$ cat src/rtl/div16s8_seq.sv
// rtl/div16s8_seq.sv - sequential signed 16/8 restoring divider with valid/ready handshakes
module div16s8_seq (
    input  logic        clk,
    input  logic        rst,
    input  logic        in_valid,
    output logic        in_ready,
    input  logic [15:0] A,
    input  logic [7:0]  B,
    output logic        out_valid,
    input  logic        out_ready,
    output logic [7:0]  Q,
    output logic [7:0]  R,
    output logic        ovf,
    output logic        dz
);

    localparam logic [1:0] IDLE = 2'd0;
    localparam logic [1:0] CALC = 2'd1;
    localparam logic [1:0] FIX  = 2'd2;
    localparam logic [1:0] DONE = 2'd3;

    logic [1:0]  state;
    logic [15:0] a_mag;
    logic [7:0]  b_mag;
    logic        s_a;
    logic        s_q;
    logic        dz_r;
    logic [7:0]  part;
    logic [4:0]  cnt;
    logic [15:0] qmag;

    logic [15:0] a_abs;
    logic [7:0]  b_abs;
    logic [8:0]  trial;
    logic        ge;
    logic [7:0]  diff;
    logic [7:0]  q_fix;
    logic [7:0]  r_fix;
    logic        ovf_fix;

    assign in_ready = (state == IDLE);

    // Unsigned negation keeps |-32768| = 0x8000 and |-128| = 0x80 without wrap.
    assign a_abs = A[15] ? (~A + 16'd1) : A;
    assign b_abs = B[7] ? (~B + 8'd1) : B;

    // The remainder stays below |B| <= 128, so 8 bits hold it between steps.
    assign trial = {part, a_mag[15]};
    assign ge    = (trial >= {1'b0, b_mag});
    assign diff  = trial[7:0] - b_mag;

    always_comb begin
        q_fix   = 8'h00;
        ovf_fix = 1'b0;
        if (dz_r) begin
            q_fix = s_a ? 8'h80 : 8'h7f;
        end else if (s_q) begin
            if (qmag > 16'd128) begin
                ovf_fix = 1'b1;
                q_fix   = 8'h80;
            end else begin
                q_fix = 8'd0 - qmag[7:0];
            end
        end else begin
            if (qmag > 16'd127) begin
                ovf_fix = 1'b1;
                q_fix   = 8'h7f;
            end else begin
                q_fix = qmag[7:0];
            end
        end
        r_fix = dz_r ? 8'h00 : (s_a ? (8'd0 - part) : part);
    end

    always_ff @(posedge clk) begin
        if (rst) begin
            state     <= IDLE;
            a_mag     <= '0;
            b_mag     <= '0;
            s_a       <= 1'b0;
            s_q       <= 1'b0;
            dz_r      <= 1'b0;
            part      <= '0;
            cnt       <= '0;
            qmag      <= '0;
            out_valid <= 1'b0;
            Q         <= '0;
            R         <= '0;
            ovf       <= 1'b0;
            dz        <= 1'b0;
        end else begin
            case (state)
                IDLE: begin
                    if (in_valid) begin
                        a_mag <= a_abs;
                        b_mag <= b_abs;
                        s_a   <= A[15];
                        s_q   <= A[15] ^ B[7];
                        dz_r  <= (B == 8'd0);
                        part  <= '0;
                        cnt   <= '0;
                        qmag  <= '0;
                        state <= (B == 8'd0) ? FIX : CALC;
                    end
                end
                CALC: begin
                    part  <= ge ? diff : trial[7:0];
                    qmag  <= {qmag[14:0], ge};
                    a_mag <= {a_mag[14:0], 1'b0};
                    cnt   <= cnt + 5'd1;
                    if (cnt == 5'd15) state <= FIX;
                end
                FIX: begin
                    Q         <= q_fix;
                    R         <= r_fix;
                    ovf       <= ovf_fix;
                    dz        <= dz_r;
                    out_valid <= 1'b1;
                    state     <= DONE;
                end
                default: begin
                    if (out_ready) begin
                        out_valid <= 1'b0;
                        state     <= IDLE;
                    end
                end
            endcase
        end
    end

endmodule

$ cat config.mk
export PLATFORM = ihp-sg13g2
export DESIGN_NAME = div16s8_seq
export DESIGN_NICKNAME = d
export VERILOG_FILES = /design/src/rtl/div16s8_seq.sv
export SDC_FILE = /design/constraint.sdc
export NUM_CORES = 1
export LEC_CHECK = 0
export BUFFER_PORTS_ARGS = -buffer_cell sg13g2_buf_2
export CAP_MARGIN = 30
export CORE_ASPECT_RATIO = 0.75
export CORE_MARGIN = 20
export CORE_UTILIZATION = 54
export CTS_BUF_LIST = sg13g2_buf_16
export DETAILED_ROUTE_END_ITERATION = 7
export PLACE_DENSITY = 0.89
export SLEW_MARGIN = 30
export SYNTH_ARGS = -nofsm -noshare
export SYNTH_HDL_FRONTEND = slang
export SYNTH_SLANG_ARGS = --single-unit
$ cat constraint.sdc
create_clock -name clk -period 1.6 [get_ports clk]
set_input_delay 0.48 -clock clk [delete_from_list [all_inputs] [get_ports clk]]
set_output_delay 0.48 -clock clk [all_outputs]
set_load 0.02 [all_outputs]
**Yosys cells after proc, flatten, opt, wreduce, memory -nomap -nowiden**

Cells that the tools add are included.

- Output and inout bits: 20
- Bits of input ports: 28
- Flip-flop bits (word level): 77

- Add/subtract/negate cells: 6
- Bitwise operators: 4
- Mux-type cells: 29
- Eq/ne operators: 5
- Reduce and logical (&&, ||, !) cells: 10
- $lt $le $gt $ge: 3

Operator list:

| cell | number |
|---|---|
| $mux 8 | 10 |
| $pmux 16 s2 | 2 |
| $mux 16 | 3 |
| $add 16x1->16 const B | 1 |
| $gt 16x7->1 const B | 1 |
| $gt 16x8->1 const B | 1 |
| $not 16->16 | 1 |
| $pmux 8 s2 | 1 |
| $sub 1x8->8 const A | 2 |
| $pmux 5 s2 | 1 |
| $ge 9x8->1 | 1 |
| $add 8x1->8 const B | 1 |
| $logic_not 8->1 | 1 |
| $mux 2 | 4 |
| $not 8->8 | 1 |
| $sub 8x8->8 | 1 |
| $pmux 2 s3 | 1 |
| $reduce_and 2->1 | 3 |
| $add 5x1->5 const B | 1 |
| $eq 5x4->1 const B | 1 |
| $mux 1 | 5 |
| $mux 5 | 1 |
| $ne 2x2->1 const B | 2 |
| $reduce_bool 2->1 | 2 |
| 9 further kinds | 9 |

**Longest topological paths before layout**

Gate-level depths: netlist of run 1.

- Word-level depth: 5
- Gate-level depth with buffers: 10

**Least setup slack after synthesis of run 1**

OpenSTA, ideal clock, no wires.

- Path type: input to register
- Start: in A[0]
- End: reg a_mag[14]
- Cell stages on the path: 8
- Data arrival time: 1534 ps
- Setup slack: -62 ps
- Cell sequence: or4_1 -> nor4_2 -> nand2b_1 -> or4_1 -> or3_1 -> o21ai_1 -> xor2_1 -> a21oi_1

- Longest elaborated chain between the ends: 5

RTL lines:

| what | RTL line | text |
|---|---|---|
| start: declaration | 7 | `input logic [15:0] A,` |
| $not 16->16 | 44 | `assign a_abs = A[15] ? (~A + 16'd1) : A;` |
| $add 16x1->16 | 44 |  |
| $mux 16 | 44 |  |
| $mux 16 | 94 | `if (in_valid) begin` |
| $pmux 16 s2 | 92 | `case (state)` |
| end signal: assignment | 95 | `a_mag <= a_abs;` |
| end signal: assignment | 109 | `a_mag <= {a_mag[14:0], 1'b0};` |
| end: declaration | 23 | `logic [15:0] a_mag;` |

No other way between the ends. The select of a mux whose other input is x is not followed.
A chain may end at the register's enable or synchronous reset.

**Final worst setup path of run 1**

Same ends and word-level chain as after synthesis.

==> summary.log, run 1 <==
INFO  clock_tree     clkSinkCount=77
INFO  logic_synthesis synthTopCellsByArea=sg13g2_dfrbpq_1, sg13g2_nor2_1, sg13g2_a22oi_1
INFO  detailed_routing post-route-drc-count=0
INFO  critical_path  cp.arrival=1.62ns
INFO  place          post-dp-hpwl=12700µm
INFO  clock_tree     cts.reportedPaths.clkPinSlew=0.02ns
INFO  min_path       timing.hold.worst.class=flop to flop
INFO  power_and_ir_drop power-per-cell-area=554nW/µm²
INFO  clock_tree     cts_buffer_depth=2
INFO  floorplan      floorplan.tapcells=0
INFO  power_and_ir_drop total_chip_power=5.63mW
INFO  final_layout   post_route_cells_drive_above_1_share=9.85%
INFO  flow_run       drv_cap=0
INFO  min_path       min_delay_path_depth=2
INFO  timing         grt_setup_unrepaired=yes
INFO  detailed_routing route.vias.total=4370
INFO  power_and_ir_drop leakagePower=339nW
INFO  clock_tree     tritoncts_clock_tree=built
INFO  timing         max_slew.worst_pin.slew=0.267ns
INFO  critical_path  start_kind=input port
INFO  floorplan      die_area=27100µm²
INFO  floorplan      pin_count=48
INFO  timing         count_of_final_max_slew_check_failures=0
INFO  final_layout   final_antenna_diode_count=0
INFO  timing         slew_headroom=89.3%
INFO  timing         fin_tns_setup=0ns
INFO  logic_synthesis synth_seq_cells=77
INFO  global_routing grt_remaining_overflow=0
INFO  outcome        run_status=complete, but fails checks
INFO  place          gp_routability_congestion=0.523
INFO  timing         final.setup_skew=0.0238ns
INFO  detailed_routing antenna_violating_nets_post_route=0
INFO  logic_synthesis yosys_warning_total=1
INFO  final_layout   mostFrequentLayoutCell=sg13g2_nor2_1
INFO  logic_synthesis part_of_the_yosys_area_used_for_sequential_elements=45.3%
INFO  logic_synthesis synth_cell_type_count=33
INFO  timing         timing.final.crit_share=97.0%
INFO  detailed_routing routed_wl=16200µm
INFO  final_layout   nets=748
INFO  place          port-buffer-count=47
INFO  floorplan      num_rows=27
INFO  logic_synthesis synthesis.instances=557
INFO  critical_path  rr_worst_depth=9
INFO  power_and_ir_drop ir_worst_vdd=7.96mV
INFO  outcome        violations=max-fanout violations
INFO  global_routing grt_use_total=8.09%
INFO  detailed_routing dr_iter_0_viols=350
INFO  floorplan      die_w=183µm
INFO  clock_tree     cts_hold_buf=0
INFO  floorplan      initial_utilization=57.0%
INFO  final_layout   flow.area_growth_from_synthesis=22.1%
INFO  clock_tree     clk-insertion-delay-late=0.22ns
INFO  detailed_routing routed_via_density=6.06
INFO  critical_path  cp_data_required_time=1.67ns
INFO  global_routing initial_antenna_violation_count=0
INFO  timing         hold_viol_final=0
INFO  floorplan      die-height=148µm
INFO  logic_synthesis netlist_area=8320µm²
INFO  logic_synthesis yosys.area.top_type_share=45.3%
INFO  critical_path  critPathMaxFanout=3
INFO  global_routing grt_start_max_net_pins=17
INFO  global_routing grt_pass1_wl=25800µm
INFO  detailed_routing avgRoutedWirePerCell=22.5µm
INFO  critical_path  crit_type=input port to flop
INFO  logic_synthesis synth_area_per_cell=14.9µm²
INFO  timing         report.final.setup_viol=0
INFO  timing         period_needed=1.55ns
INFO  floorplan      core_area=14600µm²
INFO  clock_tree     cts-buffers-inserted=17
INFO  logic_synthesis cell_type_with_the_highest_aggregate_area_in_the_netlist=sg13g2_dfrbpq_1
INFO  timing         max_fanout_violation_count=1
INFO  clock_tree     h-tree-depth=4
INFO  final_layout   final_cell_mix=sg13g2_nor2_1, sg13g2_dfrbpq_1, sg13g2_tiehi, sg13g2_buf_1, sg13g2_a22oi_1
INFO  global_routing grt_pass1_vias=4229
INFO  critical_path  critPathCaptureType=flop
INFO  logic_synthesis ys.flop_type=sg13g2_dfrbpq_1
INFO  timing         clock.fmax=644MHz
INFO  detailed_routing detailedRoute.firstPassIterationCount=5
INFO  clock_tree     clk_root_buffer_cell=sg13g2_buf_16
[routing by layer]
metal / track usage, % / wire, µm
Metal2: 20.3 / 8280
Metal3: 12.8 / 7080
Metal4: 0.101 / 803
Metal5: 0 / 25
[where the power goes]
part,switching [mW],internal (mW)
sequential,0.0568,2.75
clock,0.605,1.53
combinational,0.417,0.266
[final timing paths]
path | startpoint | to | slack (ns)
setup / recovery | A[0] | a_mag[14] | 0.05
hold / removal | a_mag[0] | a_mag[1] | 0.30
setup reg to reg | b_mag[1] | part[0] | 0.11
hold reg to reg | a_mag[0] | a_mag[1] | 0.30
[sequential cells by signal (all words and copies together) (netlist names), 2 cells and up]
name   cells
Q          8
state      2
part       8
R          8
cnt        5
qmag      16
b_mag      8
a_mag     16
[through the flow]
step	instances	setup WS, ns	utilization (%)	hold slack, ns	instance area (µm²)
final	721	0.0482	69.6	0.303	10200
after global routing	721	-0.0384	69.6	0.312	10200
after CTS	717	0.0525	69.1	0.302	10100
after detailed placement	697	-0.161	63.7	0.296	9300
after global placement	697	-0.109	63.7	0.278	9300
after floorplan	633	-0.0621	-	0.274	8880
[kinds of logic (layout without fill, tap and decap cells)]
family	count (synthesis)	in the layout	share of synthesized area (%)
compound gates	140	140	17.0
xor+xnor	34	34	5.93
buf+inv	67	155	7.06
flops	77	77	45.3
mux	3	3	0.654
other cells	1	77	0.0872
simple gates	235	235	24.0
[worst max-delay path: stages]
cell and delay, ns:
sg13g2_buf_16 0.06, sg13g2_or4_1 0.22, sg13g2_nor4_2 0.11, sg13g2_nand2b_1 0.10, sg13g2_or4_1 0.18, sg13g2_or3_1 0.17
sg13g2_o21ai_1 0.12, sg13g2_xor2_1 0.13, sg13g2_a21oi_1 0.06
[cell usage after synthesis (5+ instances only)]
library cell     instances
sg13g2_nand3_1          18
sg13g2_a221oi_1          7
sg13g2_a21oi_1          35
sg13g2_o21ai_1          44
sg13g2_a22oi_1          50
sg13g2_xor2_1            6
sg13g2_or4_1             8
sg13g2_nand2_1          46
sg13g2_buf_4             6
sg13g2_inv_1            19
sg13g2_nand2b_1         20
sg13g2_buf_1            35
sg13g2_dfrbpq_1         77
sg13g2_xnor2_1          28
sg13g2_nor3_1           25
sg13g2_nor2_1           81
sg13g2_or2_1             5
sg13g2_nor2b_1          15
[final cells by class]
| type | instances | area [µm²] |
|---|---|---|
| Multi-Input combinational cell | 412 | 3960 |
| Sequential cell | 77 | 3770 |
| Tie cell | 77 | 559 |
| Inverter | 19 | 103 |
| Clock inverter | 3 | 16.3 |
| Clock buffer | 17 | 771 |
| Timing Repair Buffer | 116 | 989 |
| Fill cell | 695 | 4430 |
[repair_timing]
item | in CTS | in global routing
resized for setup | 0 | 4
setup buffers | 0 | 4
endpoints found under the setup margin | 0 | 6
Note: power is estimated with default switching activity, not from simulation.
==> run 2, diff against run 1 <==
CELL_PAD_IN_SITES_DETAIL_PLACEMENT = 0   (was not set)
CELL_PAD_IN_SITES_GLOBAL_PLACEMENT = 1   (was not set)
CORE_UTILIZATION = 30   (was 54)
PLACE_DENSITY = 0.69   (was 0.89)
==> summary.log, run 2 (synthesis results as in run 1) <==
INFO  final_layout   final_cell_mix=sg13g2_nor2_1, sg13g2_dfrbpq_1, sg13g2_tiehi, sg13g2_buf_1, sg13g2_a22oi_1
INFO  detailed_routing metal4WireLength=253µm [-68%]
INFO  global_routing grt_pass1_wl=26700µm [+3.6%]
INFO  global_routing grt_pass1_vias=4384 [+3.7%]
INFO  detailed_routing post-route-drc-count=0 [unchanged]
INFO  floorplan      die-height=184µm [+25%]
INFO  clock_tree     clk_root_buffer_cell=sg13g2_buf_16
INFO  floorplan      pin_count=48 [unchanged]
INFO  timing         max_slew.worst_pin.slew=0.312ns [+0.0448 ns]
INFO  detailed_routing route.layer.metal2.wl=7740µm [-6.5%]
INFO  final_layout   reg_top3=a_mag x16, qmag x16
INFO  global_routing initial_antenna_violation_count=0 [unchanged]
INFO  timing         max_fanout_violation_count=1 [unchanged]
INFO  min_path       timing.hold.worst.class=flop to flop
INFO  clock_tree     clk-insertion-delay-late=0.22ns [about the same]
INFO  floorplan      floorplan.tapcells=0 [unchanged]
INFO  clock_tree     cts_buffer_depth=2 [unchanged]
INFO  place          port-buffer-count=47 [unchanged]
INFO  clock_tree     h-tree-depth=4 [unchanged]
INFO  final_layout   multi_input_area=3960µm² [unchanged]
INFO  place          post_dp_cell_area=9340µm² [+0.51%]
INFO  detailed_routing wl_metal3=8500µm [+20%]
INFO  clock_tree     cts.reportedPaths.clkPinSlew=0.02ns [about the same]
INFO  floorplan      initial_utilization=31.0% [-26 points]
INFO  outcome        run_status=complete, but fails checks
INFO  critical_path  critical-path-top-cell-by-count=sg13g2_or4_1
INFO  clock_tree     tritoncts_clock_tree=built
INFO  critical_path  critPathBufInv=1 [unchanged]
INFO  detailed_routing avgRoutedWirePerCell=22.8µm [+1.7%]
INFO  clock_tree     cts_hold_buf=0 [unchanged]
INFO  detailed_routing routed_via_density=5.70 [-5.9%]
INFO  timing         final.setup_skew=0.0156ns [-0.00821 ns]
INFO  final_layout   post-route-cell-area=10100µm² [-0.37%]
INFO  timing         slew_headroom=87.5% [-1.8 points]
INFO  critical_path  critPathCaptureType=flop
INFO  final_layout   flow.area_growth_from_synthesis=21.7%
INFO  critical_path  start_kind=input port
INFO  detailed_routing route.vias.total=4117 [-5.8%]
INFO  clock_tree     cts-buffers-inserted=17 [unchanged]
INFO  floorplan      die_area=42800µm² [+58%]
INFO  detailed_routing routed_wl=16500µm [+1.9%]
INFO  critical_path  cp_data_required_time=1.69ns [+0.02 ns]
INFO  critical_path  crit_path_cell_trace=buf_2 -> or4_1 -> nor4_2 -> nand2b_1 -> or4_1 -> or3_1 -> o21ai_1 -> xor2_1 -> a21oi_1
INFO  clock_tree     post_cts_resize_count=0 [unchanged]
INFO  critical_path  crit_type=input port to flop
INFO  final_layout   final_antenna_diode_count=0 [unchanged]
INFO  timing         period_needed=1.51ns [-0.0419 ns]
INFO  place          post-dp-hpwl=13100µm [+3.1%]
INFO  timing         grt_setup_unrepaired=no
INFO  place          gp_routability_congestion=0.530 [+1.3%]
INFO  timing         hold_viol_final=0 [unchanged]
INFO  clock_tree     clkSinkCount=77 [unchanged]
INFO  final_layout   mostFrequentLayoutCell=sg13g2_nor2_1
INFO  final_layout   nets=749 [+0.13%]
INFO  timing         timing.final.crit_share=94.4% [-2.6 points]
INFO  critical_path  critical-path-top-delay-family=simple AND/OR/NAND/NOR gates
INFO  power_and_ir_drop power-per-cell-area=559nW/µm² [+0.96%]
INFO  power_and_ir_drop leakagePower=1090nW [+220%]
INFO  timing         worst_hold_slack=0.292ns [-0.0111 ns]
INFO  critical_path  critical-path-max-stage-delay=0.22ns [about the same]
INFO  outcome        violations=max-fanout violations
INFO  detailed_routing detailedRoute.firstPassIterationCount=4 [-1]
INFO  detailed_routing dr_iter_0_viols=135 [-61%]
INFO  flow_run       drv_cap=0 [unchanged]
INFO  global_routing grt_use_total=5.36% [-2.7 points]
INFO  critical_path  critPathMaxFanout=3 [unchanged]
INFO  detailed_routing antenna_violating_nets_post_route=0 [unchanged]
INFO  clock_tree     cts_post_setup_buffers_inserted=0 [unchanged]
INFO  timing         fin_tns_setup=0ns [unchanged]
INFO  global_routing grt_start_max_net_pins=17 [unchanged]
INFO  floorplan      num_rows=37 [+37%]
INFO  final_layout   fillerInstances=1723 [+150%]
INFO  floorplan      core_area=26900µm² [+84%]
INFO  global_routing grt_remaining_overflow=0 [unchanged]
INFO  power_and_ir_drop ir_worst_vdd=9.20mV [+15%]
INFO  final_layout   sequential_cell_area=3770µm² [unchanged]
INFO  critical_path  timing.critical_path.slowest_stage_cell=sg13g2_or4_1
INFO  floorplan      die_w=232µm [+27%]
INFO  timing         report.final.setup_viol=0 [unchanged]
INFO  timing         clock.fmax=662MHz [+2.8%]
INFO  critical_path  cp.arrival=1.60ns [-0.02 ns]
INFO  timing         count_of_final_max_slew_check_failures=0 [unchanged]
INFO  final_layout   post_route_cells_drive_above_1_share=9.56% [-0.29 points]
==> run 2: changes by cell type in the layout (fill, tap and decap cells not counted), sizes merged <==
cell  delta
buf      +1
==> run 2: report_power, final <==
part / internal (mW) / switching [mW]
Combinational: 0.268 / 0.407
Clock: 1.53 / 0.640
Sequential: 2.75 / 0.0611
Total: 4.55 / 1.11
==> run 2: area by class of cell <==
| class | count | share of cell area [%] |
|---|---|---|
| inverter | 19 | 1.02 |
| clock buffer | 17 | 7.61 |
| clock inverter | 3 | 0.161 |
| tie | 77 | 5.52 |
| timing repair buffer | 117 | 9.39 |
| sequential | 77 | 37.2 |
| multi-input combinational | 412 | 39.1 |
==> run 2: worst reg2reg max path: stages, from the launching register on <==
cell	delay [ns]
sg13g2_dfrbpq_1	0.19
sg13g2_nand2b_1	0.13
sg13g2_a221oi_1	0.23
sg13g2_o21ai_1	0.13
sg13g2_nand3_1	0.07
sg13g2_buf_1	0.09
sg13g2_nand3_1	0.12
sg13g2_nand2b_1	0.10
sg13g2_nand4_1	0.17
sg13g2_nand3_1	0.08
==> run 2: worst paths after layout <==
kind	start	endpoint	slack [ns]	cells after the start
setup / recovery	A[0]	a_mag[14]	0.09	9
setup reg to reg	a_mag[15]	part[0]	0.17	9
hold reg to reg	a_mag[0]	a_mag[1]	0.29	2
hold / removal	a_mag[0]	a_mag[1]	0.29	2
==> run 2: per-layer routing <==
| metal | part of all wire [%] | vias to the layer above | track usage [%] |
|---|---|---|---|
| Metal5 | 0 | - | 0 |
| Metal4 | 1.5 | 0 | 0 |
| Metal3 | 52 | 38 | 9.77 |
| Metal2 | 47 | 1842 | 11.9 |
| Metal1 | - | 2237 | - |
==> run 2: metrics by stage <==
| step | total power, mW | setup WS [ns] | util, % | instances |
|---|---|---|---|---|
| detailed placement | 3.50 | -0.142 | 34.8 | 702 |
| CTS | 5.70 | 0.0932 | 37.7 | 722 |
| finish | 5.66 | 0.0901 | 37.7 | 722 |
| floorplan | 3.30 | -0.0621 | - | 633 |
| global placement | 3.49 | -0.131 | 34.8 | 702 |
| global route | 5.88 | 0.00834 | 37.7 | 722 |
